This design was run with modified .lib files in place of the original ASAP7 PDK's. Gate delays, capacitances and power were changed (see the excerpt below), so these are not the results of the original ASAP7. The PDK's .lef, .gds and wire RC files are unchanged.

===== config.mk =====
export PLATFORM = asap7
export DESIGN_NAME = ldpc_iter_ctrl
export DESIGN_NICKNAME = d
export VERILOG_FILES = /design/src/rtl/ldpc_pkg.sv /design/src/rtl/ldpc_iter_ctrl_phase_timer.sv /design/src/rtl/ldpc_iter_ctrl.sv
export SDC_FILE = /design/constraint.sdc
export NUM_CORES = 1
export LEC_CHECK = 0
export BUFFER_PORTS_ARGS = -buffer_cell BUFx4_ASAP7_75t_R
export CAP_MARGIN = 20
export CORE_ASPECT_RATIO = 0.7
export CORE_MARGIN = 2
export CORE_UTILIZATION = 54
export CORNER = WC
export DETAILED_ROUTE_END_ITERATION = 16
export HOLD_SLACK_MARGIN = 2.0
export PLACE_DENSITY = 0.87
export REMOVE_ABC_BUFFERS = 1
export SYNTH_ARGS = -nofsm -noshare
export SYNTH_HDL_FRONTEND = slang
export SYNTH_SLANG_ARGS = --single-unit
export TNS_END_PERCENT = 20
export WC_NLDM_LIB_FILES = /design/modified/asap7sc7p5t_AO_RVT_SS_nldm_211120.lib /design/modified/asap7sc7p5t_INVBUF_RVT_SS_nldm_220122.lib /design/modified/asap7sc7p5t_OA_RVT_SS_nldm_211120.lib /design/modified/asap7sc7p5t_SIMPLE_RVT_SS_nldm_211120.lib /design/modified/asap7sc7p5t_SEQ_RVT_SS_nldm_220123.lib

===== constraint.sdc =====
# times in ps, capacitances in fF
create_clock -name clk -period 969 [get_ports clk]
set_input_delay 193.8 -clock clk [delete_from_list [all_inputs] [get_ports clk]]
set_output_delay 193.8 -clock clk [all_outputs]
set_load 0.5 [all_outputs]

===== src/rtl/ldpc_pkg.sv =====
// Shared definitions for the LDPC decoder control path: controller state
// encoding and the default phase lengths also used by the VNU/CNU array wrappers.
package ldpc_pkg;

    typedef enum logic [2:0] {
        ST_IDLE  = 3'd0,
        ST_LOAD  = 3'd1,
        ST_VNU   = 3'd2,
        ST_CHECK = 3'd3,
        ST_CNU   = 3'd4,
        ST_DONE  = 3'd5
    } state_t;

    localparam int DEF_MAX_ITER = 10;
    localparam int DEF_ITER_W   = 4;
    localparam int DEF_LOAD_CYC = 4;
    localparam int DEF_VNU_CYC  = 2;
    localparam int DEF_CNU_CYC  = 2;

    // The timer holds (length - 1), so the longest phase sets its width.
    function automatic int timer_width(input int len_a, input int len_b, input int len_c);
        int longest;
        longest = (len_a > len_b) ? len_a : len_b;
        longest = (longest > len_c) ? longest : len_c;
        return (longest > 1) ? $clog2(longest) : 1;
    endfunction

endpackage


===== src/rtl/ldpc_iter_ctrl_phase_timer.sv =====
// Down-counter shared by all timed phases; reloaded on every state entry and
// flags the final cycle of the phase.
module phase_timer #(
    parameter int CNT_W = 2
) (
    input  logic             clk,
    input  logic             rst,
    input  logic             load,
    input  logic [CNT_W-1:0] load_val,
    output logic             expire
);

    logic [CNT_W-1:0] count_r;

    // Load on phase entry, otherwise count down and park at zero.
    always_ff @(posedge clk) begin
        if (rst) begin
            count_r <= {CNT_W{1'b0}};
        end else if (load) begin
            count_r <= load_val;
        end else if (count_r != {CNT_W{1'b0}}) begin
            count_r <= count_r - CNT_W'(1);
        end else begin
            count_r <= count_r;
        end
    end

    assign expire = (count_r == {CNT_W{1'b0}});

endmodule


===== src/rtl/ldpc_iter_ctrl.sv =====
// LDPC iteration controller: LLR load, alternating VNU/CNU phases with a parity
// check after each VNU pass, early exit on zero syndrome, cap, or abort.
module ldpc_iter_ctrl
    import ldpc_pkg::*;
#(
    parameter int MAX_ITER = DEF_MAX_ITER,
    parameter int ITER_W   = DEF_ITER_W,
    parameter int LOAD_CYC = DEF_LOAD_CYC,
    parameter int VNU_CYC  = DEF_VNU_CYC,
    parameter int CNU_CYC  = DEF_CNU_CYC
) (
    input  logic              clk,
    input  logic              rst,
    input  logic              start,
    input  logic              abort,
    input  logic              syndrome_zero,
    output logic              busy,
    output logic              llr_load,
    output logic              vnu_en,
    output logic              cnu_en,
    output logic              done,
    output logic              success,
    output logic [ITER_W-1:0] iter_count,
    output logic [2:0]        phase
);

    localparam int TMR_W = timer_width(LOAD_CYC, VNU_CYC, CNU_CYC);
    localparam logic [TMR_W-1:0]  LOAD_LEN = TMR_W'(LOAD_CYC - 1);
    localparam logic [TMR_W-1:0]  VNU_LEN  = TMR_W'(VNU_CYC - 1);
    localparam logic [TMR_W-1:0]  CNU_LEN  = TMR_W'(CNU_CYC - 1);
    localparam logic [ITER_W-1:0] ITER_MAX = ITER_W'(MAX_ITER);

    state_t            state_r;
    state_t            state_s;
    logic [ITER_W-1:0] iter_r;
    logic [ITER_W-1:0] iter_s;
    logic              success_r;
    logic              success_s;
    logic              tmr_load_s;
    logic [TMR_W-1:0]  tmr_val_s;
    logic              tmr_expire_s;

    logic              busy_r;
    logic              llr_load_r;
    logic              vnu_en_r;
    logic              cnu_en_r;
    logic              done_r;
    logic [2:0]        phase_r;

    phase_timer #(
        .CNT_W (TMR_W)
    ) u_phase_timer (
        .clk      (clk),
        .rst      (rst),
        .load     (tmr_load_s),
        .load_val (tmr_val_s),
        .expire   (tmr_expire_s)
    );

    // Next-state, iteration count and convergence flag; abort outranks the
    // parity result, which outranks phase-timer expiry.
    always_comb begin
        state_s   = state_r;
        iter_s    = iter_r;
        success_s = success_r;
        case (state_r)
            ST_IDLE: begin
                if (start) begin
                    state_s   = ST_LOAD;
                    iter_s    = {ITER_W{1'b0}};
                    success_s = 1'b0;
                end else begin
                    state_s = ST_IDLE;
                end
            end
            ST_LOAD: begin
                if (abort) begin
                    state_s = ST_DONE;
                end else if (tmr_expire_s) begin
                    state_s = ST_VNU;
                end else begin
                    state_s = ST_LOAD;
                end
            end
            ST_VNU: begin
                if (abort) begin
                    state_s = ST_DONE;
                end else if (tmr_expire_s) begin
                    state_s = ST_CHECK;
                    iter_s  = (iter_r >= ITER_MAX) ? iter_r : (iter_r + ITER_W'(1));
                end else begin
                    state_s = ST_VNU;
                end
            end
            ST_CHECK: begin
                if (abort) begin
                    state_s   = ST_DONE;
                    success_s = 1'b0;
                end else if (syndrome_zero) begin
                    state_s   = ST_DONE;
                    success_s = 1'b1;
                end else if (iter_r >= ITER_MAX) begin
                    state_s   = ST_DONE;
                    success_s = 1'b0;
                end else begin
                    state_s = ST_CNU;
                end
            end
            ST_CNU: begin
                if (abort) begin
                    state_s = ST_DONE;
                end else if (tmr_expire_s) begin
                    state_s = ST_VNU;
                end else begin
                    state_s = ST_CNU;
                end
            end
            ST_DONE: begin
                state_s = ST_IDLE;
            end
            default: begin
                state_s = ST_IDLE;
            end
        endcase
    end

    // Reload the phase timer whenever a new state is entered.
    always_comb begin
        tmr_load_s = (state_s != state_r);
        case (state_s)
            ST_LOAD: tmr_val_s = LOAD_LEN;
            ST_VNU:  tmr_val_s = VNU_LEN;
            ST_CNU:  tmr_val_s = CNU_LEN;
            default: tmr_val_s = {TMR_W{1'b0}};
        endcase
    end

    // Controller state, iteration count and convergence flag.
    always_ff @(posedge clk) begin
        if (rst) begin
            state_r   <= ST_IDLE;
            iter_r    <= {ITER_W{1'b0}};
            success_r <= 1'b0;
        end else begin
            state_r   <= state_s;
            iter_r    <= iter_s;
            success_r <= success_s;
        end
    end

    // Strobes are decoded from the next state so they line up with state_r.
    always_ff @(posedge clk) begin
        if (rst) begin
            busy_r     <= 1'b0;
            llr_load_r <= 1'b0;
            vnu_en_r   <= 1'b0;
            cnu_en_r   <= 1'b0;
            done_r     <= 1'b0;
            phase_r    <= 3'd0;
        end else begin
            busy_r     <= (state_s != ST_IDLE);
            llr_load_r <= (state_s == ST_LOAD);
            vnu_en_r   <= (state_s == ST_VNU);
            cnu_en_r   <= (state_s == ST_CNU);
            done_r     <= (state_s == ST_DONE);
            phase_r    <= state_s;
        end
    end

    assign busy       = busy_r;
    assign llr_load   = llr_load_r;
    assign vnu_en     = vnu_en_r;
    assign cnu_en     = cnu_en_r;
    assign done       = done_r;
    assign success    = success_r;
    assign iter_count = iter_r;
    assign phase      = phase_r;

endmodule


===== asap7_excerpts/config.mk =====
# From asap7/config.mk (excerpt)
# A value set with ?= is a default, which the design's own settings replace.
export DONT_USE_CELLS          = *x1p*_ASAP7* *xp*_ASAP7*
export DONT_USE_CELLS          += SDF* ICG*
export PLACE_DENSITY ?= 0.60
export MIN_ROUTING_LAYER       ?= M2
export MIN_CLK_ROUTING_LAYER   ?= M4
export MAX_ROUTING_LAYER       ?= M7

===== asap7_excerpts/tech.lef =====
# From asap7/lef/asap7_tech_1x_201209.lef (excerpt)
LAYER M1
  TYPE ROUTING ;
  DIRECTION VERTICAL ;
  PITCH 0.036 ;
  WIDTH 0.018 ;
END M1
LAYER M2
  TYPE ROUTING ;
  DIRECTION HORIZONTAL ;
  WIDTH 0.018 ;
  PITCH 0.045 0.036 ;
END M2
LAYER M3
  TYPE ROUTING ;
  DIRECTION VERTICAL ;
  PITCH 0.036 ;
  WIDTH 0.018 ;
END M3
LAYER M4
  TYPE ROUTING ;
  DIRECTION HORIZONTAL ;
  PITCH 0.048 ;
  WIDTH 0.024 ;
END M4
LAYER M5
  TYPE ROUTING ;
  DIRECTION VERTICAL ;
  PITCH 0.048 ;
  WIDTH 0.024 ;
END M5
LAYER M6
  TYPE ROUTING ;
  DIRECTION HORIZONTAL ;
  PITCH 0.064 ;
  WIDTH 0.032 ;
END M6
LAYER M7
  TYPE ROUTING ;
  DIRECTION VERTICAL ;
  PITCH 0.064 ;
  WIDTH 0.032 ;
  TYPE ROUTING ;
  DIRECTION VERTICAL ;
END M7
# From asap7/lef/asap7sc7p5t_28_R_1x_220121a.lef (excerpt)
SITE asap7sc7p5t
  CLASS CORE ;
  SIZE 0.054 BY 0.270 ;
END asap7sc7p5t

===== asap7_excerpts/setRC.tcl =====
# From asap7/setRC.tcl (excerpt)
# kohm/um and fF/um, for estimates until the routed wires are extracted.
set_layer_rc -layer M2 -resistance 4.62311E-02 -capacitance 1.84542E-01
set_layer_rc -layer M3 -resistance 3.63251E-02 -capacitance 1.53955E-01
set_layer_rc -layer M4 -resistance 2.03083E-02 -capacitance 1.89434E-01
set_layer_rc -layer M5 -resistance 1.93005E-02 -capacitance 1.71593E-01
set_layer_rc -layer M6 -resistance 1.18619E-02 -capacitance 1.76146E-01
set_layer_rc -layer M7 -resistance 1.25311E-02 -capacitance 1.47030E-01
set_wire_rc -signal -resistance 3.23151E-02 -capacitance 1.73323E-01
set_wire_rc -clock -resistance 5.13971E-02 -capacitance 1.44549E-01

===== asap7_excerpts/modified/cells.lib =====
/* modified .lib (not the original values) */
/* Excerpt of the modified library that the flow read. Cells: for some kinds of gate, the type with
   the most total area after synthesis (run 1). It also covers part of the worst setup path after
   synthesis (run 1). Some of that path's arcs have their delay table, with only the index points
   near the path's slews and loads. Of an arc's conditions, only those that set its delay on the
   path are kept. The other tables are samples, cut to their first index points. All files have the
   units and conditions of the first. Everything else is left out. */
/* /design/modified/asap7sc7p5t_AO_RVT_SS_nldm_211120.lib (modified) */
library (asap7sc7p5t_AO_RVT_SS_nldm_211120) {
  delay_model : table_lookup;
  capacitive_load_unit (1,ff);
  leakage_power_unit : "1pW";
  time_unit : "1ps";
  voltage_unit : "1V";
  nom_voltage : 0.63;
  lu_table_template (delay_template_7x7_x1) {
    variable_1 : input_net_transition;
    variable_2 : total_output_net_capacitance;
  }
  power_lut_template (power_template_7x7_x1) {
    variable_1 : input_transition_time;
    variable_2 : total_output_net_capacitance;
  }
  cell (AO21x1_ASAP7_75t_R) {
    area : 0.08748;
    leakage_power () {
      value : 1021.16;
    }
    pin (Y) {
      direction : output;
      function : "(A1 * A2) + (B)";
      timing () {
        related_pin : "B";
        timing_sense : positive_unate;
        timing_type : combinational;
        when : "(!A1 * A2)";
        cell_fall (delay_template_7x7_x1) {
          index_1 ("20, 40");
          index_2 ("1.44, 2.88, 5.76");
          values ( \
            "49.4172, 59.3345, 77.4519", \
            "55.3036, 65.2525, 83.3876" \
          );
        }
      }
      internal_power () {
        related_pin : "B";
        when : "(!A1 * !A2)";
        rise_power (power_template_7x7_x1) {
          index_1 ("5, 10, 20");
          index_2 ("0.72, 1.44");
          values ( \
            "0.115594, 0.119386", \
            "0.112246, 0.116185", \
            "0.10609, 0.109575" \
          );
        }
      }
    }
    pin (A1) {
      direction : input;
      capacitance : 0.514506;
    }
    pin (A2) {
      direction : input;
      capacitance : 0.528252;
    }
    pin (B) {
      direction : input;
      capacitance : 0.529141;
    }
  }
  cell (AO32x1_ASAP7_75t_R) {
    area : 0.11664;
    pin (Y) {
      direction : output;
      function : "(A1 * A2 * A3) + (B1 * B2)";
      timing () {
        related_pin : "A3";
        timing_sense : positive_unate;
        timing_type : combinational;
        when : "(A1 * A2 * B1 * !B2)";
        cell_rise (delay_template_7x7_x1) {
          index_1 ("20, 40");
          index_2 ("0.72, 1.44");
          values ( \
            "45.9109, 53.2913", \
            "50.6553, 58.0484" \
          );
        }
      }
    }
    pin (A1) {
      direction : input;
      capacitance : 0.466978;
    }
    pin (A2) {
      direction : input;
      capacitance : 0.382854;
    }
    pin (A3) {
      direction : input;
      capacitance : 0.431154;
    }
    pin (B1) {
      direction : input;
      capacitance : 0.415392;
    }
    pin (B2) {
      direction : input;
      capacitance : 0.373094;
    }
  }
}
/* /design/modified/asap7sc7p5t_INVBUF_RVT_SS_nldm_220122.lib (modified) */
library (asap7sc7p5t_INVBUF_RVT_SS_nldm_211120) {
  lu_table_template (delay_template_7x7_x1) {
    variable_1 : input_net_transition;
    variable_2 : total_output_net_capacitance;
  }
  cell (BUFx3_ASAP7_75t_R) {
    area : 0.08748;
    pin (Y) {
      direction : output;
      function : "A";
      timing () {
        related_pin : "A";
        timing_sense : positive_unate;
        timing_type : combinational;
        cell_rise (delay_template_7x7_x1) {
          index_1 ("10, 20, 40");
          index_2 ("1.44, 2.88, 5.76");
          values ( \
            "26.191, 30.4009, 37.9095", \
            "30.4003, 34.5824, 42.0805", \
            "37.9104, 42.1407, 49.6051" \
          );
        }
      }
    }
    pin (A) {
      direction : input;
      capacitance : 0.752265;
    }
  }
  cell (BUFx6f_ASAP7_75t_R) {
    area : 0.1458;
    leakage_power () {
      value : 3338.05;
    }
    pin (Y) {
      direction : output;
      function : "A";
    }
    pin (A) {
      direction : input;
      capacitance : 1.43263;
    }
  }
  cell (INVx1_ASAP7_75t_R) {
    area : 0.04374;
    leakage_power () {
      value : 636.442;
    }
    pin (Y) {
      direction : output;
      function : "!A";
      timing () {
        related_pin : "A";
        timing_sense : negative_unate;
        timing_type : combinational;
        cell_rise (delay_template_7x7_x1) {
          index_1 ("5, 10");
          index_2 ("0.72, 1.44");
          values ( \
            "10.5322, 15.5007", \
            "12.4078, 17.4106" \
          );
        }
      }
    }
    pin (A) {
      direction : input;
      capacitance : 0.491951;
    }
  }
}
/* /design/modified/asap7sc7p5t_OA_RVT_SS_nldm_211120.lib (modified) */
library (asap7sc7p5t_OA_RVT_SS_nldm_211120) {
  lu_table_template (delay_template_7x7_x1) {
    variable_1 : input_net_transition;
    variable_2 : total_output_net_capacitance;
  }
  cell (OA211x2_ASAP7_75t_R) {
    area : 0.11664;
    pin (Y) {
      direction : output;
      function : "(A1 * B * C) + (A2 * B * C)";
      timing () {
        related_pin : "A2";
        timing_sense : positive_unate;
        timing_type : combinational;
        cell_fall (delay_template_7x7_x1) {
          index_1 ("5, 10, 20");
          index_2 ("1.44, 2.88, 5.76");
          values ( \
            "64.2391, 72.3191, 85.1521", \
            "66.0086, 74.0813, 86.8514", \
            "69.2377, 77.2913, 90.1193" \
          );
        }
      }
    }
    pin (A1) {
      direction : input;
      capacitance : 0.543022;
    }
    pin (A2) {
      direction : input;
      capacitance : 0.577684;
    }
    pin (B) {
      direction : input;
      capacitance : 0.43793;
    }
    pin (C) {
      direction : input;
      capacitance : 0.450187;
    }
  }
  cell (OA21x2_ASAP7_75t_R) {
    area : 0.10206;
    leakage_power () {
      value : 1921.67;
    }
    pin (Y) {
      direction : output;
      function : "(A1 * B) + (A2 * B)";
    }
    pin (A1) {
      direction : input;
      capacitance : 0.615606;
    }
    pin (A2) {
      direction : input;
      capacitance : 0.651509;
    }
    pin (B) {
      direction : input;
      capacitance : 0.63793;
    }
  }
  cell (OAI21x1_ASAP7_75t_R) {
    area : 0.11664;
    pin (Y) {
      direction : output;
      function : "(!A1 * !A2) + (!B)";
      timing () {
        related_pin : "B";
        timing_sense : negative_unate;
        timing_type : combinational;
        when : "(!A1 * A2)";
        cell_rise (delay_template_7x7_x1) {
          index_1 ("40, 80");
          index_2 ("0.72, 1.44, 2.88");
          values ( \
            "22.8731, 28.3512, 36.8313", \
            "29.736, 37.4971, 49.5609" \
          );
        }
      }
    }
    pin (A1) {
      direction : input;
      capacitance : 1.23389;
    }
    pin (A2) {
      direction : input;
      capacitance : 1.04924;
    }
    pin (B) {
      direction : input;
      capacitance : 1.40107;
    }
  }
}
/* /design/modified/asap7sc7p5t_SIMPLE_RVT_SS_nldm_211120.lib (modified) */
library (asap7sc7p5t_SIMPLE_RVT_SS_nldm_211120) {
  lu_table_template (delay_template_7x7_x1) {
    variable_1 : input_net_transition;
    variable_2 : total_output_net_capacitance;
  }
  power_lut_template (power_template_7x7_x1) {
    variable_1 : input_transition_time;
    variable_2 : total_output_net_capacitance;
  }
  cell (AND2x2_ASAP7_75t_R) {
    area : 0.08748;
    leakage_power () {
      value : 1309.91;
    }
    pin (Y) {
      direction : output;
      function : "(A * B)";
      timing () {
        related_pin : "A";
        timing_sense : positive_unate;
        timing_type : combinational;
        cell_rise (delay_template_7x7_x1) {
          index_1 ("5, 10");
          index_2 ("1.44, 2.88");
          values ( \
            "27.4817, 32.992", \
            "28.8665, 34.3742" \
          );
        }
      }
      internal_power () {
        related_pin : "B";
        rise_power (power_template_7x7_x1) {
          index_1 ("5, 10, 20");
          index_2 ("1.44, 2.88");
          values ( \
            "0.119409, 0.124612", \
            "0.117949, 0.122807", \
            "0.114895, 0.119395" \
          );
        }
      }
    }
    pin (A) {
      direction : input;
      capacitance : 0.411696;
    }
    pin (B) {
      direction : input;
      capacitance : 0.451157;
    }
  }
  cell (MAJx2_ASAP7_75t_R) {
    area : 0.13122;
    leakage_power () {
      value : 1964.17;
    }
    pin (Y) {
      direction : output;
      function : "(A * B) + (A * C) + (B * C)";
      timing () {
        related_pin : "A";
        timing_sense : positive_unate;
        timing_type : combinational;
        cell_rise (delay_template_7x7_x1) {
          index_1 ("5, 10, 20");
          index_2 ("1.44, 2.88");
          values ( \
            "27.5877, 32.7116", \
            "28.9148, 34.0244", \
            "31.6963, 36.7946" \
          );
        }
      }
    }
    pin (A) {
      direction : input;
      capacitance : 0.561439;
    }
    pin (B) {
      direction : input;
      capacitance : 1.05669;
    }
    pin (C) {
      direction : input;
      capacitance : 0.891447;
    }
  }
  cell (NAND2x1_ASAP7_75t_R) {
    area : 0.08748;
    leakage_power () {
      value : 673.134;
    }
    pin (Y) {
      direction : output;
      function : "(!A) + (!B)";
      timing () {
        related_pin : "A";
        timing_sense : negative_unate;
        timing_type : combinational;
        cell_rise (delay_template_7x7_x1) {
          index_1 ("5, 10");
          index_2 ("0.72, 1.44");
          values ( \
            "20.2289, 26.6432", \
            "22.4509, 28.9203" \
          );
        }
      }
    }
    pin (A) {
      direction : input;
      capacitance : 0.832409;
    }
    pin (B) {
      direction : input;
      capacitance : 0.832;
    }
  }
  cell (NOR2x1_ASAP7_75t_R) {
    area : 0.08748;
    leakage_power () {
      value : 1041.45;
    }
    pin (Y) {
      direction : output;
      function : "(!A * !B)";
      timing () {
        related_pin : "A";
        timing_sense : negative_unate;
        timing_type : combinational;
        cell_rise (delay_template_7x7_x1) {
          index_1 ("5, 10");
          index_2 ("0.72, 1.44, 2.88");
          values ( \
            "10.4585, 13.9461, 20.8451", \
            "11.6826, 15.196, 22.1234" \
          );
        }
      }
    }
    pin (A) {
      direction : input;
      capacitance : 0.817978;
    }
    pin (B) {
      direction : input;
      capacitance : 0.831419;
    }
  }
  cell (OR2x2_ASAP7_75t_R) {
    area : 0.08748;
    leakage_power () {
      value : 1106.17;
    }
    pin (Y) {
      direction : output;
      function : "(A) + (B)";
    }
    pin (A) {
      direction : input;
      capacitance : 0.55345;
    }
    pin (B) {
      direction : input;
      capacitance : 0.569581;
    }
  }
  cell (OR5x1_ASAP7_75t_R) {
    area : 0.11664;
    pin (Y) {
      direction : output;
      function : "(A) + (B) + (C) + (D) + (E)";
      timing () {
        related_pin : "D";
        timing_sense : positive_unate;
        timing_type : combinational;
        cell_fall (delay_template_7x7_x1) {
          index_1 ("20, 40");
          index_2 ("0.72, 1.44");
          values ( \
            "97.3127, 106.807", \
            "101.724, 111.21" \
          );
        }
      }
    }
    pin (A) {
      direction : input;
      capacitance : 0.565178;
    }
    pin (B) {
      direction : input;
      capacitance : 0.508645;
    }
    pin (C) {
      direction : input;
      capacitance : 0.506837;
    }
    pin (D) {
      direction : input;
      capacitance : 0.508335;
    }
    pin (E) {
      direction : input;
      capacitance : 0.551854;
    }
  }
  cell (XOR2x2_ASAP7_75t_R) {
    area : 0.16038;
    leakage_power () {
      value : 3225.7;
    }
    pin (Y) {
      direction : output;
      function : "(A * !B) + (!A * B)";
      timing () {
        related_pin : "A";
        timing_sense : positive_unate;
        timing_type : combinational;
        when : "!B";
        cell_rise (delay_template_7x7_x1) {
          index_1 ("5, 10");
          index_2 ("1.44, 2.88, 5.76");
          values ( \
            "30.1288, 35.6977, 45.2928", \
            "31.4573, 37.0143, 46.6026" \
          );
        }
      }
    }
    pin (A) {
      direction : input;
      capacitance : 1.02518;
    }
    pin (B) {
      direction : input;
      capacitance : 1.0904;
    }
  }
}
/* /design/modified/asap7sc7p5t_SEQ_RVT_SS_nldm_220123.lib (modified) */
library (asap7sc7p5t_SEQ_RVT_SS_nldm_220123) {
  lu_table_template (delay_template_7x7) {
    variable_1 : input_net_transition;
    variable_2 : total_output_net_capacitance;
  }
  power_lut_template (passive_power_template_7x1) {
    variable_1 : input_transition_time;
  }
  cell (DFFHQNx1_ASAP7_75t_R) {
    area : 0.2916;
    leakage_power () {
      value : 3305.65;
    }
    pin (QN) {
      direction : output;
      function : "IQN";
      timing () {
        related_pin : "CLK";
        timing_sense : non_unate;
        timing_type : rising_edge;
        cell_rise (delay_template_7x7) {
          index_1 ("5, 10");
          index_2 ("0.72, 1.44, 2.88");
          values ( \
            "86.8058, 96.4337, 112.199", \
            "89.0826, 98.704, 114.477" \
          );
        }
      }
    }
    pin (CLK) {
      direction : input;
      capacitance : 0.406441;
      internal_power () {
        when : "(!D * !QN)";
        fall_power (passive_power_template_7x1) {
          index_1 ("5, 10, 20");
          values ( \
            "0.690492, 0.687274, 0.681006" \
          );
        }
      }
    }
    pin (D) {
      direction : input;
      capacitance : 0.477501;
    }
    ff (IQN,IQNN) {
      clocked_on : "CLK";
      next_state : "!D";
    }
  }
}

Results with the modified .lib:
# Word level (Yosys, flattened, before mapping)

Cells that the tools add are included.

Latch bits: 0
Input bits: 5
Flip-flop bits (word level): 15
ROM bits: 0
RAM bits: 0
Memories kept: 0
Output and inout bits: 13

Add/sub/neg operators: 2
Equality and inequality tests: 14
Muxes and demuxes: 24
Reduce and logical (&&, ||, !) cells: 10
Div/mod/pow operators: 0
Magnitude comparators: 1
Shift-type cells: 0
Bitwise logic cells: 0
$mul: 0

Operators with widths:

| operator            | count |
|---|---|
| $mux 4              | 4 |
| $pmux 3 s5          | 1 |
| $mux 3              | 4 |
| $eq 3x2->1 const B  | 3 |
| $eq 3x3->1 const B  | 3 |
| $mux 1              | 9 |
| $ne 2x2->1 const B  | 4 |
| $pmux 4 s2          | 1 |
| $reduce_bool 2->1   | 4 |
| $eq 3x1->1 const B  | 2 |
| $mux 2              | 3 |
| $reduce_and 5->1    | 1 |
| $add 4x1->4 const B | 1 |
| $ge 4x4->1 const B  | 1 |
| $ne 4x4->1 const B  | 1 |
| $pmux 2 s2          | 1 |
| $logic_not 3->1     | 1 |
| $ne 3x3->1          | 1 |
| $reduce_and 3->1    | 1 |
| $reduce_bool 3->1   | 1 |
| $logic_not 2->1     | 1 |
| $pmux 1 s2          | 1 |
| $reduce_or 2->1     | 1 |
| $sub 2x1->2 const B | 1 |

# Logic depth before layout (Yosys ltp)

Gate-level depths: netlist (run 1).

Depth after elaboration: 9
Depth in mapped cells: 8
Depth with buffers taken out: 6

# Hierarchy

A second synthesis (run 1) with hierarchy kept.

Cell total of the unflattened synthesis: 97
Area total of the unflattened synthesis: 12.087 sq um

By module, submodules not included:

| module         | instances | cells each | sequential area each (sq um) | area each (sq um) |
|---|---|---|---|---|
| ldpc_iter_ctrl | 1         | 87         | 3.791                        | 10.789 |
| phase_timer    | 1         | 10         | 0.583                        | 1.298 |

# Worst setup path before layout (run 1)

OpenSTA, ideal clock, no wires.

Path type: in2reg
From: input abort
To: register u_phase_timer.count_r[1]
Slack: 371.0 ps
Required time: 934.1 ps
Arrival time: 563.2 ps
Cell stages on the path: 7
Library setup time: 34.9 ps
Path through: OR2x2 OA211x2 AO21x1 OR5x1 OAI21x1 AO32x1 BUFx3

Longest elaborated chain between the ends: 6

RTL lines:

| element                                         | line                             | text |
|---|---|---|
| start, declared                                 | ldpc_iter_ctrl.sv:15             | `input logic abort,` |
| $mux 3, or another cell as far along            | ldpc_iter_ctrl.sv:110            | `if (abort) begin` |
| $pmux 3 s5 (*)                                  | ldpc_iter_ctrl.sv:66             | `case (state_r)` |
| $eq 3x2->1 / $eq 3x3->1 (equally long branches) | ldpc_iter_ctrl.sv:130            | `case (state_s)` |
| $reduce_or 2->1 (no source line)                | -                                |  |
| $pmux 2 s2                                      | ldpc_iter_ctrl.sv:130            |  |
| $mux 2                                          | ldpc_iter_ctrl_phase_timer.sv:19 | `end else if (load) begin` |
| end signal, assigned                            | ldpc_iter_ctrl_phase_timer.sv:18 | `count_r <= {CNT_W{1'b0}};` |
| end signal, assigned                            | ldpc_iter_ctrl_phase_timer.sv:20 | `count_r <= load_val;` |
| end signal, assigned                            | ldpc_iter_ctrl_phase_timer.sv:22 | `count_r <= count_r - CNT_W'(1);` |
| end, declared                                   | ldpc_iter_ctrl_phase_timer.sv:13 | `logic [CNT_W-1:0] count_r;` |

Mark *: on every way between the ends. The rest lies on a longest branch, timed or not.
A chain may end at the register's enable or synchronous reset.

# The excerpt's cells in the synthesized netlist (run 1)

Cells by type:

| cell type                     | count | area of all instances (sq um) |
|---|---|---|
| DFFHQNx1                      | 15    | 4.374 |
| AND2x2                        | 10    | 0.875 |
| AO21x1                        | 9     | 0.787 |
| INVx1                         | 18    | 0.787 |
| OA21x2                        | 6     | 0.612 |
| OA211x2                       | 5     | 0.583 |
| NOR2x1                        | 6     | 0.525 |
| NAND2x1                       | 4     | 0.350 |
| OR2x2                         | 4     | 0.350 |
| BUFx6f                        | 2     | 0.292 |
| OR5x1                         | 2     | 0.233 |
| XOR2x2                        | 1     | 0.160 |
| MAJx2                         | 1     | 0.131 |
| AO32x1                        | 1     | 0.117 |
| OAI21x1                       | 1     | 0.117 |
| BUFx3                         | 1     | 0.087 |
| types not in the excerpt (10) | 26    | 2.654 |
| total                         | 112   | 13.035 |

# Worst setup path after synthesis (run 1), arc by arc

OpenSTA, ideal clock, no wires.

Path type: in2reg
Input arrival: 193.8 ps

Arcs:

| cell type | arc     | transitions  | slew at the input (ps) | fanout | output load (fF) | arc delay (ps) |
|---|---|---|---|---|---|---|
| OR2x2     | A -> Y  | fall -> fall | 0.0                    | 1      | 0.58             | 41.5 |
| OA211x2   | A2 -> Y | fall -> fall | 17.8                   | 1      | 0.53             | 63.4 |
| AO21x1    | B -> Y  | fall -> fall | 26.2                   | 3      | 1.91             | 54.5 |
| OR5x1     | D -> Y  | fall -> fall | 33.2                   | 1      | 1.40             | 109.2 |
| OAI21x1   | B -> Y  | fall -> rise | 46.1                   | 1      | 0.43             | 21.6 |
| AO32x1    | A3 -> Y | rise -> rise | 30.8                   | 1      | 0.75             | 48.8 |
| BUFx3     | A -> Y  | rise -> rise | 27.4                   | 1      | 0.48             | 30.4 |

Arrival time: 563.2 ps
Required time: 934.1 ps
Slack: 371.0 ps

Results with the modified .lib:
==> flow_summary.yaml, run 1 <==
worst_setup_path:
  worstPathMaxFanout: 9
  r2r_slack_ps: 373
  cp.required_ps: 1017
  worstSetupPathType: "register to register"
  end_kind: "register"
  cp-start-kind: "register"
  crit_arrival_ps: 644
routing:
  drc_errors: 0
  wl_per_cell_um: 1.56
  via_count: 996
  vias_per_cell: 6.38
  wl_um: 244
  drtPass1Iterations: 2
  drt-initial-drc-count: 31
  postRouteAntennaNets: 0
clock_tree:
  htree_levels: 1
  hold_buffers: 0
  worst_skew_pair.late_latency_ps: 73
  cts_setup_buffers: 0
  clockBufferDepth: 2
  clock_sinks: 15
  cts_tree: "built"
  post_cts_resized: 0
  cts-buffers-inserted: 3
  clkTransAtPathRegs_ps: 45
  root_buffer: "BUFx2"
synthesis:
  synth.cell_area_um2: 13.0
  avgSynthCellArea_um2: 0.116
  synth_common_cells: "INVx1, DFFHQNx1, AND2x2, AO21x1, AND3x1"
  ys_seq_elements: 15
  synth_cell_types: 26
  yosysTopAreaCell: "DFFHQNx1"
  synth_cells: 112
  ys_async_sr_fraction_pct: 0
  synth_top_area_share_pct: 33.6
  yosysMostFrequentCell: "INVx1"
  ys_warn_count: 1
  synth_ff_type: "DFFHQNx1"
  yosys-top-cells-area: "DFFHQNx1, AND2x2, AO21x1"
  ys_seq_area_share_pct: 33.6
global_route:
  grt_pass1_wl_um: 420
  grt_max_degree: 12
  grt_pass1_vias: 893
  m4_usage_pct: 1.65
  gr-usage-all-layers_pct: 3.94
  overflow: 0
  top_usage_layer: "M2"
  grt_util_m3_pct: 7.16
  m2_usage_pct: 9.23
timing:
  setup_violations: 0
  rsz0062_at_grt: "no"
  fin_tns_setup_ps: 0
  fmaxAchievable_mhz: 1680
  report.final.slew_viol_count: 0
  worst_pin_slew_ps: 173
  finalCritPeriodShare_pct: 61.6
  fin_worst_skew_ps: 5.72
  period_minus_slack_ps: 596
  slew-limit-headroom_pct: 46.0
  hold-worst-slack_ps: 131
  hold_viol: 0
layout:
  num-nets-final: 134
  num-fill-cells: 122
  multiInputGateArea_um2: 7.26
  diodes: 0
  drive_gt1_share_pct: 39.1
  area_growth_pct: 18.1
  seqCellArea_um2: 4.37
  fin_cells: 156
power:
  switching_share_pct: 28.4
  combPwrFrac_pct: 42.0
  power_frac_seq_pct: 45.5
  leakage_nw: 160
  powerDensity_mw_per_mm2: 4790
  pwr-share-clk_pct: 12.5
  p_switching_mw: 0.0209
  power.internal_mw: 0.0526
  irDropWorstVdd_mv: 2.86
worst_hold_path:
  min_path_type: "input pin to register"
placement:
  dp_hpwl_um: 202
  dp.cells: 152
  io_buffers: 17
  gp_congestion: 0.475
die:
  dieArea_um2: 80.1
  start_util_pct: 59.7
  core_area_um2: 21.8
  die_x_um: 9.87
  fp-row-count: 14
  die_h_um: 8.11
  pin_count: 18
run:
  max-cap-violations: 0
status:
  status: "finished clean"
## power by group through the flow
stage	clock [mW]	combinational, mW	sequential, mW
3_5_place_dp	0	0.0307	0.0345
2_1_floorplan	0	0.0240	0.0339
5_1_grt	0.00973	0.0323	0.0338
3_3_place_gp	0	0.0304	0.0345
6_report	0.00920	0.0310	0.0336
4_1_cts	0.00926	0.0308	0.0335
## kinds of logic (layout without fill, tap and decap cells)
kind of cell	Yosys count	after routing	share of synthesized area, %
flip-flops	15	15	33.6
adder cells (fa/ha/maj)	1	1	1.01
XOR/XNOR	1	1	1.23
AO/OA/AOI/OAI	28	28	23.0
AND/OR/NAND/NOR	43	43	30.4
buffers and inverters	24	40	10.7
## sequential cells by signal (all words and copies together), names as in the netlist
register / flops
done: 1
phase: 3
success: 1
busy: 1
vnu_en: 1
iter_count: 4
cnu_en: 1
llr_load: 1
u_phase_timer.count_r: 2
## layout by cell type (no fill, tap or decap), drive strengths merged
cell and n:
BUF 21, INV 19, DFFHQN 15, AND2 11, AO21 9, AND3 8, OA21 6, NOR2 6
AND4 5, OA211 5, NAND2 4, AOI21 4, OR2 4, OR5 2, OR3 2, MAJ 1
XOR2 1, OR4 1, AO221 1, AOI211 1, OAI21 1, AO32 1
## per-stage QoR
| stage | setup WS [ps] | power (mW) | cell area [um^2] | util [%] |
|---|---|---|---|---|
| after floorplan | 401 | 0.0578 | 12.5 | - |
| after detailed placement | 333 | 0.0652 | 15.1 | 69.0 |
| after CTS | 380 | 0.0736 | 15.4 | 70.5 |
| after global routing | 360 | 0.0758 | 15.4 | 70.5 |
| after global placement | 336 | 0.0648 | 15.1 | 69.0 |
| final | 373 | 0.0737 | 15.4 | 70.5 |
## layout make-up
type                       count  share of cell area (%)
timing repair buffer          17                    11.3
sequential                    15                    28.4
tap                           28                    5.30
multi-input combinational     73                    47.2
clock buffer                   4                    2.18
inverter                      19                    5.68
## per-layer routing
metal | wire length (um) | vias to the layer above
M1 | - | 410
M2 | 106 | 516
M3 | 106 | 63
M4 | 23 | 7
M5 | 7 | 0
M6 | 0 | 0
M7 | 0 | -
## worst max-delay path, cell delays in order, from the launching register on
cell and delay, ps:
DFFHQNx1 177, NAND2x1 53, OR5x1 133, NAND2x1 74, AND3x1 49, OA21x2 42, OA21x2 41
## worst paths after layout
check / start / end / depth (start not counted)
worst max-delay path: phase[0] / iter_count[2] / 6
worst min-delay path: rst / iter_count[0] / 2
worst max register to register: phase[0] / iter_count[2] / 6
worst min register to register: success / success / 2
No activity file was read; power rests on OpenSTA's default activity.
==> run 2: changes to the inputs <==
==> constraint.sdc (replaced) <==
# times in ps, capacitances in fF
create_clock -name clk -period 560 [get_ports clk]
set_input_delay 112 -clock clk [delete_from_list [all_inputs] [get_ports clk]]
set_output_delay 112 -clock clk [all_outputs]
set_load 0.5 [all_outputs]
Results with the modified .lib:
==> flow_summary.yaml, run 2 (synthesis gave the netlist of run 1 again) <==
timing:
  hold_viol: 0
  setup_ws_ps: 21.0
  fin_worst_skew_ps: 6.69
  worst_pin_slew_ps: 133
  rsz0062_at_grt: "no"
  finalCritPeriodShare_pct: 96.3
  setup_violations: 0
  fmaxAchievable_mhz: 1860
  period_minus_slack_ps: 539
  fin_tns_setup_ps: 0
  slew-limit-headroom_pct: 58.3
  report.final.slew_viol_count: 0
status:
  status: "finished clean"
die:
  pin_count: 18
  fp-row-count: 14
  core_area_um2: 21.8
  start_util_pct: 59.7
  dieArea_um2: 80.1
  die_h_um: 8.11
  die_x_um: 9.87
worst_setup_path:
  worstSetupPathType: "register to register"
  cp.required_ps: 614
  r2r_slack_ps: 21
  slowest_delay_ps: 160
  r2r-end: "u_phase_timer.count_r[1]"
  cp_top_family: "compound AO/OA/AOI/OAI gates"
  path_buf_inv: 0
  r2r_start: "phase[0]"
  r2r_cells: 6
  worstPathMaxFanout: 6
  crit_arrival_ps: 593
  worstPathCellList: "NOR2x1 -> OA211x2 -> AO21x1 -> OR5x1 -> OAI21x1 -> AO32x1"
  cp_slowest_cell: "DFFHQNx1"
  cp-start-kind: "register"
  end_kind: "register"
clock_tree:
  hold_buffers: 0
  post_cts_resized: 0
  clockBufferDepth: 2
  cts_setup_buffers: 0
  cts_tree: "built"
  clock_sinks: 15
  clkTransAtPathRegs_ps: 46
  worst_skew_pair.late_latency_ps: 74
  htree_levels: 1
  cts-buffers-inserted: 3
  root_buffer: "BUFx2"
global_route:
  grt_max_degree: 12
  gr-usage-all-layers_pct: 4.11
  grt_pass1_wl_um: 430
  grt_pass1_vias: 944
  overflow: 0
layout:
  drive_gt1_share_pct: 43.9
  layout_common_cells: "INVx1, BUFx4, DFFHQNx1"
  diodes: 0
  fin_cells: 167
  largest_reg_flops: 4
  area_growth_pct: 24.3
  stdcell_area_um2: 16.2
  num-fill-cells: 113
  mostFrequentLayoutCell: "INVx1"
  num-nets-final: 145
power:
  powerDensity_mw_per_mm2: 8080
  leakage_nw: 169
  irDropWorstVdd_mv: 4.22
  totalPowerFinal_mw: 0.131
worst_hold_path:
  min_path_type: "input pin to register"
  min_path_cells: 2
  hold_start: "rst"
  hold_path_end: "iter_count[0]"
routing:
  wl_um: 249
  wl_per_cell_um: 1.49
  postRouteAntennaNets: 0
  drc_errors: 0
  dr_wl_m4_um: 27
  drtPass1Iterations: 3
  via_count: 1019
  highest_layer: "M5"
  route.m3.wl_um: 104
  wl_m2_um: 105
  drt-initial-drc-count: 34
  vias_per_cell: 6.10
placement:
  post-place-ws_ps: 14.1
  dp.cells: 163
  place_area_um2: 15.9
  io_buffers: 17
  dp_hpwl_um: 211
  gp_congestion: 0.494
run:
  max-cap-violations: 0
run 2: routing by layer:
metal / up-vias / GRT usage, %
M6: 0 / 0
M1: 432 / -
M2: 522 / 9.13
M7: - / 0
M5: 0 / 1.69
M4: 9 / 1.90
M3: 56 / 7.39
run 2: final cells by class:
type | instances | area (um^2) | area share [%]
Multi-Input combinational cell | 73 | 7.26 | 44.8
Sequential cell | 15 | 4.37 | 27.0
Timing Repair Buffer | 28 | 2.54 | 15.7
Inverter | 19 | 0.875 | 5.40
Tap cell | 28 | 0.816 | 5.04
Clock buffer | 4 | 0.335 | 2.07
run 2: worst max path at each step:
stage | startpoint | endpoint | slack, ps | cells past startpoint
3_3_place_gp | abort | u_phase_timer.count_r[1] | 17 | 7
5_1_grt | phase[0] | u_phase_timer.count_r[1] | 5 | 6
6_report | phase[0] | u_phase_timer.count_r[1] | 21 | 6
4_1_cts | phase[0] | u_phase_timer.count_r[1] | 23 | 6
2_1_floorplan | phase[0] | iter_count[2] | 17 | 6
3_5_place_dp | abort | u_phase_timer.count_r[1] | 14 | 7
run 2: metrics by stage:
| step | utilization (%) | hold slack (ps) |
|---|---|---|
| after floorplan | - | 100 |
| after global placement | 72.6 | 137 |
| after detailed placement | 72.6 | 140 |
| after CTS | 74.2 | 48.9 |
| after global routing | 74.2 | 46.3 |
| final | 74.2 | 49.6 |
run 2: report_power, final:
| part | switching [mW] | internal [mW] | leakage (nW) | total (mW) |
|---|---|---|---|---|
| Clock | 0.00772 | 0.00822 | 2.78 | 0.0159 |
| Combinational | 0.0250 | 0.0341 | 125 | 0.0593 |
| Sequential | 0.00392 | 0.0518 | 41.6 | 0.0557 |
==> run 3: changes to the inputs <==
--- a/config.mk
+++ b/config.mk
@@ -12,9 +12,11 @@
 export CORE_UTILIZATION = 54
 export CORNER = WC
 export DETAILED_ROUTE_END_ITERATION = 16
+export GPL_ROUTABILITY_DRIVEN = 0
 export HOLD_SLACK_MARGIN = 2.0
 export PLACE_DENSITY = 0.87
 export REMOVE_ABC_BUFFERS = 1
+export SETUP_SLACK_MARGIN = 40.0
 export SYNTH_ARGS = -nofsm -noshare
 export SYNTH_HDL_FRONTEND = slang
 export SYNTH_SLANG_ARGS = --single-unit
Results with the modified .lib:
==> flow_summary.yaml, run 3 (synthesis gave the netlist of run 1 again) <==
routing:
  postRouteAntennaNets: 0
  wl_m2_um: 107
  route.m3.wl_um: 119
  drc_errors: 0
  wl_per_cell_um: 1.56
  dr_wl_m4_um: 32
  drtPass1Iterations: 3
  via_count: 1057
  highest_layer: "M5"
  vias_per_cell: 6.11
  wl_um: 270
  drt-initial-drc-count: 37
worst_setup_path:
  r2r_cells: 7
  cp-start-kind: "register"
  worstPathMaxFanout: 6
  r2r_start: "phase[0]"
  r2r_slack_ps: 40
  r2r-end: "iter_count[2]"
  end_kind: "register"
  worstSetupPathType: "register to register"
  crit_arrival_ps: 569
  cp.required_ps: 609
clock_tree:
  root_buffer: "BUFx2"
  clkTransAtPathRegs_ps: 46
  clockBufferDepth: 2
  cts_tree: "built"
  worst_skew_pair.late_latency_ps: 74
  htree_levels: 1
  cts-buffers-inserted: 3
  clock_sinks: 15
timing:
  fin_worst_skew_ps: 5.70
  setup_violations: 0
  hold_viol: 0
  period_minus_slack_ps: 520
  finalCritPeriodShare_pct: 92.9
  worst_pin_slew_ps: 128
  fin_tns_setup_ps: 0
  slew-limit-headroom_pct: 60.0
  report.final.slew_viol_count: 0
  fmaxAchievable_mhz: 1920
  rsz0062_at_grt: "yes"
  setup_ws_ps: 39.7
status:
  status: "finished clean"
layout:
  drive_gt1_share_pct: 46.2
  largest_reg_flops: 4
  area_growth_pct: 28.0
  layout_common_cells: "INVx1, BUFx2, BUFx4"
  num-fill-cells: 107
  fin_cells: 173
  diodes: 0
  num-nets-final: 151
  mostFrequentLayoutCell: "INVx1"
placement:
  dp.cells: 163
  post-place-ws_ps: 14.1
  io_buffers: 17
  dp_hpwl_um: 211
worst_hold_path:
  hold_start: "rst"
  hold_path_end: "iter_count[0]"
  min_path_type: "input pin to register"
  min_path_cells: 2
power:
  powerDensity_mw_per_mm2: 8060
  irDropWorstVdd_mv: 4.24
  leakage_nw: 175
die:
  die_x_um: 9.87
  start_util_pct: 59.7
  fp-row-count: 14
  dieArea_um2: 80.1
  core_area_um2: 21.8
  die_h_um: 8.11
  pin_count: 18
global_route:
  overflow: 0
  grt_pass1_vias: 959
  grt_pass1_wl_um: 444
  gr-usage-all-layers_pct: 4.24
  grt_max_degree: 12
run:
  max-cap-violations: 0
run 3: cell count changes in the layout (fill, tap and decap cells not counted), sizes merged:
cell,delta
BUF,+6
run 3: stage by stage:
| stage | util [%] | hold WS (ps) | power [mW] | cell area, um^2 |
|---|---|---|---|---|
| after global placement | 72.6 | 137 | 0.116 | 15.9 |
| after global routing | 76.4 | 46.2 | 0.139 | 16.7 |
| final | 76.4 | 48.1 | 0.134 | 16.7 |
| after detailed placement | 72.6 | 140 | 0.117 | 15.9 |
| after floorplan | - | 100 | 0.100 | 12.5 |
| after CTS | 75.2 | 48.9 | 0.133 | 16.4 |
run 3: layout make-up:
cell class / count / area [um^2] / share of cell area [%]
sequential: 15 / 4.37 / 26.2
multi-input combinational: 73 / 7.26 / 43.5
inverter: 19 / 0.875 / 5.24
clock buffer: 4 / 0.335 / 2.01
timing repair buffer: 34 / 3.02 / 18.1
tap: 28 / 0.816 / 4.90
run 3: worst max path at each step:
stage / end / cells past startpoint / slack [ps] / from
4_1_cts: u_phase_timer.count_r[1] / 6 / 41 / iter_count[3]
2_1_floorplan: iter_count[2] / 6 / 17 / phase[0]
6_report: iter_count[2] / 7 / 40 / phase[0]
3_3_place_gp: u_phase_timer.count_r[1] / 7 / 17 / abort
5_1_grt: iter_count[2] / 7 / 26 / phase[0]
3_5_place_dp: u_phase_timer.count_r[1] / 7 / 14 / abort
run 3: repair_timing:
| action | 4_1_cts | 5_1_grt |
|---|---|---|
| setup buffers | 3 | 3 |
| resized for setup | 0 | 1 |
| setup endpoints to repair | 2 | 2 |
| pin swaps | 0 | 3 |
| hold buffers | 0 | 0 |
run 3: layer usage:
layer,vias up,global-route usage [%]
M1,444,-
M2,538,9.35
M3,66,7.73
M4,9,1.90
M5,0,1.79
M6,0,0
M7,-,0
run 3: critical path: stages (launching register included):
cell and delay, ps:
DFFHQNx1 107, BUFx3 51, NAND2x1 32, OR5x1 114, NAND2x1 57, AND3x1 49, OA21x2 44, OA21x2 41
run 3: power breakdown:
group	switching, mW	internal (mW)
clock	0.00789	0.00822
sequential	0.00267	0.0518
combinational	0.0274	0.0363
